[src/rtl/mul_add_seq.sv]
// Sequential shift-and-add multiply-accumulate: result = factor_a * factor_b + addend.
// Optional MUL_ADD_SEQ_EARLY_EXIT_EN ends RUN as soon as the remaining multiplier bits are zero.
module mul_add_seq #(
    parameter int WA = 8,
    parameter int WB = 8
) (
    input  logic               clk,
    input  logic               rst_n,
    input  logic               start,
    input  logic [WA-1:0]      factor_a,
    input  logic [WB-1:0]      factor_b,
    input  logic [WB-1:0]      addend,
    output logic [WA+WB-1:0]   result,
    output logic               busy,
    output logic               done
);

    localparam int W  = WA + WB;
    localparam int SW = (WA > 1) ? $clog2(WA) : 1;

    typedef enum logic [1:0] {IDLE, RUN, DONE} state_t;

    state_t        state_reg, state_next;
    logic [WA-1:0] a_reg, a_next;
    logic [W-1:0]  b_reg, b_next;
    logic [W-1:0]  acc_reg, acc_next;
    logic [W-1:0]  result_reg, result_next;
    logic [SW-1:0] step_reg, step_next;
    logic [W-1:0]  acc_sum;
    logic          last_step;

    always_ff @(posedge clk or negedge rst_n) begin
        if (!rst_n) begin
            state_reg  <= IDLE;
            a_reg      <= '0;
            b_reg      <= '0;
            acc_reg    <= '0;
            result_reg <= '0;
            step_reg   <= '0;
        end else begin
            state_reg  <= state_next;
            a_reg      <= a_next;
            b_reg      <= b_next;
            acc_reg    <= acc_next;
            result_reg <= result_next;
            step_reg   <= step_next;
        end
    end

    // a_reg shifts right and b_reg shifts left, so bit 0 of a_reg is always the current step's bit.
    always_comb begin
        acc_sum = a_reg[0] ? (acc_reg + b_reg) : acc_reg;
    end

    always_comb begin
        last_step = (step_reg == SW'(WA - 1));
`ifdef MUL_ADD_SEQ_EARLY_EXIT_EN
        if ((a_reg >> 1) == '0) begin
            last_step = 1'b1;
        end
`endif
    end

    always_comb begin
        state_next  = state_reg;
        a_next      = a_reg;
        b_next      = b_reg;
        acc_next    = acc_reg;
        result_next = result_reg;
        step_next   = step_reg;
        case (state_reg)
            IDLE, DONE: begin
                state_next = IDLE;
                if (start) begin
                    a_next     = factor_a;
                    b_next     = W'(factor_b);
                    acc_next   = W'(addend);
                    step_next  = '0;
                    state_next = RUN;
`ifdef MUL_ADD_SEQ_EARLY_EXIT_EN
                    if (factor_a == '0) begin
                        state_next  = DONE;
                        result_next = W'(addend);
                    end
`endif
                end
            end
            RUN: begin
                acc_next  = acc_sum;
                a_next    = a_reg >> 1;
                b_next    = b_reg << 1;
                step_next = step_reg + 1'b1;
                if (last_step) begin
                    state_next  = DONE;
                    result_next = acc_sum;
                end
            end
            default: begin
                state_next = IDLE;
            end
        endcase
    end

    assign result = result_reg;
    assign busy   = (state_reg == RUN);
    assign done   = (state_reg == DONE);

endmodule

[config.mk]
export PLATFORM = asap7
export DESIGN_NAME = mul_add_seq
export DESIGN_NICKNAME = d
export VERILOG_FILES = /design/src/rtl/mul_add_seq.sv
export SDC_FILE = /design/constraint.sdc
export NUM_CORES = 1
export LEC_CHECK = 0
export BUFFER_PORTS_ARGS = -buffer_cell BUFx4_ASAP7_75t_R
export CAP_MARGIN = 20
export CORE_ASPECT_RATIO = 1.2
export CORE_UTILIZATION = 65
export CORNER = BC
export CTS_CLUSTER_DIAMETER = 5
export DETAILED_ROUTE_END_ITERATION = 8
export GPL_ROUTABILITY_DRIVEN = 0
export GPL_TIMING_DRIVEN = 0
export PLACE_DENSITY_LB_ADDON = 0.05
export SLEW_MARGIN = 20
export SYNTH_ARGS = -nofsm -noshare
export SYNTH_HDL_FRONTEND = slang
export SYNTH_SLANG_ARGS = --single-unit
export TNS_END_PERCENT = 50
[constraint.sdc]
# times in ps, capacitances in fF
create_clock -name clk -period 361 [get_ports clk]
set_input_delay 108.3 -clock clk [delete_from_list [all_inputs] [get_ports clk]]
set_output_delay 108.3 -clock clk [all_outputs]
set_load 2 [all_outputs]
==> Implementation_results.wiki <==
{| class="wikitable"
! Metric !! Value
|-
| Outcome || finished, final reports clean
|-
| Vias per cell || slightly above 7
|-
| Leak || between 0.03 and 0.04 uW
|-
| Post-synthesis register bit count || 61
|-
| Fraction of the cycle the final worst path needs || 95.2%
|-
| Die Height || 12.7 microns
|-
| Worst VDD drop || approximately 8300 uV
|-
| Wire length on M3 || 706 microns
|-
| Crit path cell chain || BUFx2 -> INVx1 -> NAND2x2 -> INVx1 -> BUFx2 -> BUFx4
|-
| Synthesized cell area || ~62 sq um
|-
| Io pins || 45
|-
| Setup violators final || 0
|-
| Clock tree from TritonCTS || done
|-
| Post-layout worst setup margin || around 17 ps
|-
| Final core utilization || around 78%
|-
| Critical Path End Type || output pin
|-
| Total routed wire length on the M2 layer || roughly 410 microns
|-
| Fraction of layout cells with a size suffix above 1 || between 30% and 40%
|-
| Top Metal Used || M5
|-
| Top cells by area, synth || DFFASRHQNx1_ASAP7_75t_R, AO21x1_ASAP7_75t_R, XNOR2x2_ASAP7_75t_R
|-
| Number of diodes added for antenna fixing || 0
|-
| Root Driver || BUFx2_ASAP7_75t_R
|-
| First-pass GRT wire length || 2070 microns
|-
| Standard-cell row count || 39
|-
| DRT iter0 DRCs || slightly below 100
|-
| Endpoint required time on the critical path || 253 ps
|-
| Pin count of the biggest net entering global routing || between 60 and 70
|-
| Post-detailed-routing wire length || ~1300 microns
|-
| Worst-skew pair later-pin latency || approximately 46 ps
|-
| Count of buffers from port buffering || 44
|-
| Buffer levels on the longest clock path || 2
|-
| Layout Skew || between 3 and 4 ps
|-
| Number of nets in the layout || roughly 590
|-
| Clock net sink count || 61
|-
| Pwr/cell area || 27,300 mW/mm^2
|-
| Critical Setup Path Class || flip-flop to output pin
|-
| Post-detailed-route count of antenna-violating nets || 0
|-
| Setup repair after global routing missed its margin || no
|-
| Slowest stage cell, crit path || DFFASRHQNx1_ASAP7_75t_R
|-
| Overall die area || roughly 140 sq um
|-
| Number of global-route vias before repair || ~4.3k
|-
| Time the worst path needs with I/O delays and setup || around 340 ps
|-
| Mean instance size in the synthesized netlist || 0.140 sq um
|-
| Startpoint class of the critical path || flip-flop
|-
| Area share of the largest cell type after synthesis || between 30% and 40%
|-
| Number of iterations in the first detailed-routing pass || 4
|-
| Library cell with the largest summed area after synthesis || DFFASRHQNx1_ASAP7_75t_R
|-
| Biggest fanout along the worst timing path || 10
|-
| Clock-pin transition on the worst setup and hold timing paths || ~21 ps
|-
| Routed wl M4 || roughly 140 microns
|-
| Total half-perimeter wirelength after legalization and detailed placement || approximately 970 microns
|-
| Final count of hold timing violations || 0
|-
| Path category of the worst min-delay check || flip-flop to flip-flop
|-
| GRT Overall Usage || 11.8%
|-
| Share of flip-flops with an asynchronous set or reset after synthesis || 100%
|-
| Number of buffers inserted by hold repair at cts || 0
|-
| Sequential area share after synthesis || between 30% and 40%
|-
| Drt drc || 0
|-
| Primary flip-flop cell chosen by synthesis mapping || DFFASRHQNx1_ASAP7_75t_R
|-
| Setup WS pre-CTS || about 43 ps
|-
| Routed length per placed instance || between 2 and 2.5 microns
|-
| Largest stage delay on the critical path || just over 40 ps
|-
| Global route overflow || 0
|-
| Final setup TNS || 0 ps
|-
| Achievable Freq || 2910 MHz
|-
| Total via count after detailed routing || approximately 4.6k
|-
| Fin. max-slew vios || 0
|-
| Worst path arrival time || 235 ps
|-
| CTS Buf Count || 9
|-
| Warnings from Yosys || 1
|-
| Maximum capacitance violations || 0
|-
| Worst slew margin relative to its limit || between 50% and 60%
|-
| Std-Cell Core Area || 93.3 sq um
|-
| Number of cells produced by synthesis || about 440
|-
| Count of different cell masters after synthesis || 42
|-
| Layout area overhead || 18.1%
|-
| Initial Utilization || between 60% and 70%
|-
| Count of H-tree levels built during CTS || 3
|-
| Die X-Extent || 10.9 microns
|-
| Worst Max-Slew Pin Slew || about 140 ps
|}
-- layout by cell type, fill, tap and decap left out, types with 19 or more instances in the layout --
cell type and n:
INVx1_ASAP7_75t_R 52, DFFASRHQNx1_ASAP7_75t_R 61, BUFx2_ASAP7_75t_R 35, NAND2x1_ASAP7_75t_R 19
BUFx4_ASAP7_75t_R 44, TIEHIx1_ASAP7_75t_R 61, AO21x1_ASAP7_75t_R 41, AO32x1_ASAP7_75t_R 23
AND2x2_ASAP7_75t_R 28
-- critical path, delay by kind of cell, from the launching register on --
kind                   cells  cell delay (ps)
buffers and inverters      5              125
and+or+nand+nor            1               21
DFF                        1               41
-- where the power goes --
| part | switching [uW] | total (uW) | internal [uW] |
|---|---|---|---|
| combinational | 651 | 1310 | 662 |
| sequential | 92.2 | 490 | 398 |
| clock | 89.9 | 185 | 95.6 |
-- final cells by class --
cell class                      instances  area, sq um
Multi-Input combinational cell        296         33.7
Sequential cell                        61         23.1
Fill cell                             488         20.4
Timing Repair Buffer                   46         4.67
Tie cell                               61         2.67
Buffer                                 32         2.60
Inverter                               52         2.27
Tap cell                               78         2.27
Clock buffer                           15         1.56
-- Yosys cell counts, types with 3 or more instances --
cell type / count
DFFASRHQNx1_ASAP7_75t_R: 61
INVx1_ASAP7_75t_R: 52
AO21x1_ASAP7_75t_R: 41
AND2x2_ASAP7_75t_R: 28
BUFx2_ASAP7_75t_R: 24
AO32x1_ASAP7_75t_R: 23
NAND2x1_ASAP7_75t_R: 20
OA21x2_ASAP7_75t_R: 17
XNOR2x2_ASAP7_75t_R: 17
OR3x1_ASAP7_75t_R: 16
OR2x2_ASAP7_75t_R: 15
OAI21x1_ASAP7_75t_R: 12
MAJx2_ASAP7_75t_R: 11
NOR2x1_ASAP7_75t_R: 10
OAI22x1_ASAP7_75t_R: 9
XOR2x2_ASAP7_75t_R: 9
AND3x1_ASAP7_75t_R: 8
AO31x2_ASAP7_75t_R: 6
OA211x2_ASAP7_75t_R: 6
OR4x1_ASAP7_75t_R: 5
AOI211x1_ASAP7_75t_R: 4
BUFx3_ASAP7_75t_R: 4
XNOR2x1_ASAP7_75t_R: 4
XOR2x1_ASAP7_75t_R: 4
AND4x1_ASAP7_75t_R: 3
AO21x2_ASAP7_75t_R: 3
AO221x1_ASAP7_75t_R: 3
AOI21x1_ASAP7_75t_R: 3
BUFx4f_ASAP7_75t_R: 3
NAND3x1_ASAP7_75t_R: 3
OA222x2_ASAP7_75t_R: 3
OR3x2_ASAP7_75t_R: 3
OR5x1_ASAP7_75t_R: 3
-- final timing paths --
check	startpoint	to	slack [ps]	cells past startpoint
min in group asynchronous	rst_n	result[11]	76	1
hold reg to reg	result[12]	result[12]	44	1
max in group asynchronous	rst_n	acc_reg[2]	244	1
setup reg to reg	acc_reg[0]	result[10]	87	9
hold / removal	result[12]	result[12]	44	1
setup / recovery	state_reg[0]	busy	17	6
-- layer usage --
metal | up-vias | track usage [%]
M7 | - | 0
M6 | 0 | 0
M5 | 0 | 4.23
M4 | 45 | 2.47
M3 | 351 | 25.7
M2 | 2460 | 24.8
M1 | 1695 | -
-- per-stage QoR --
stage	cell area (sq um)	power, uW	hold WS, ps	instances
2_1_floorplan	64.3	1590	41.9	502
3_3_place_gp	71.1	1770	43.4	624
3_5_place_dp	71.1	1790	43.3	624
4_1_cts	72.7	1980	43.7	639
5_1_grt	72.9	2050	45.1	641
6_report	72.9	1990	43.7	641
-- logic make-up after synthesis --
group / count (synthesis) / share of synthesized area (%)
buffers and inverters: 84 / 7.89
XOR/XNOR: 34 / 9.03
adder cells (fa/ha/maj): 12 / 2.67
other: 1 / 0.0709
flip-flops: 61 / 37.5
AO/OA/AOI/OAI: 134 / 25.6
AND/OR/NAND/NOR: 116 / 17.3
-- timing repair --
item | CTS | global route
resized for setup | 1 | 0
setup buffers | 0 | 2
pin swaps | 0 | 1
setup endpoints to repair | 1 | 1
Power figures use the tool's default switching activity.
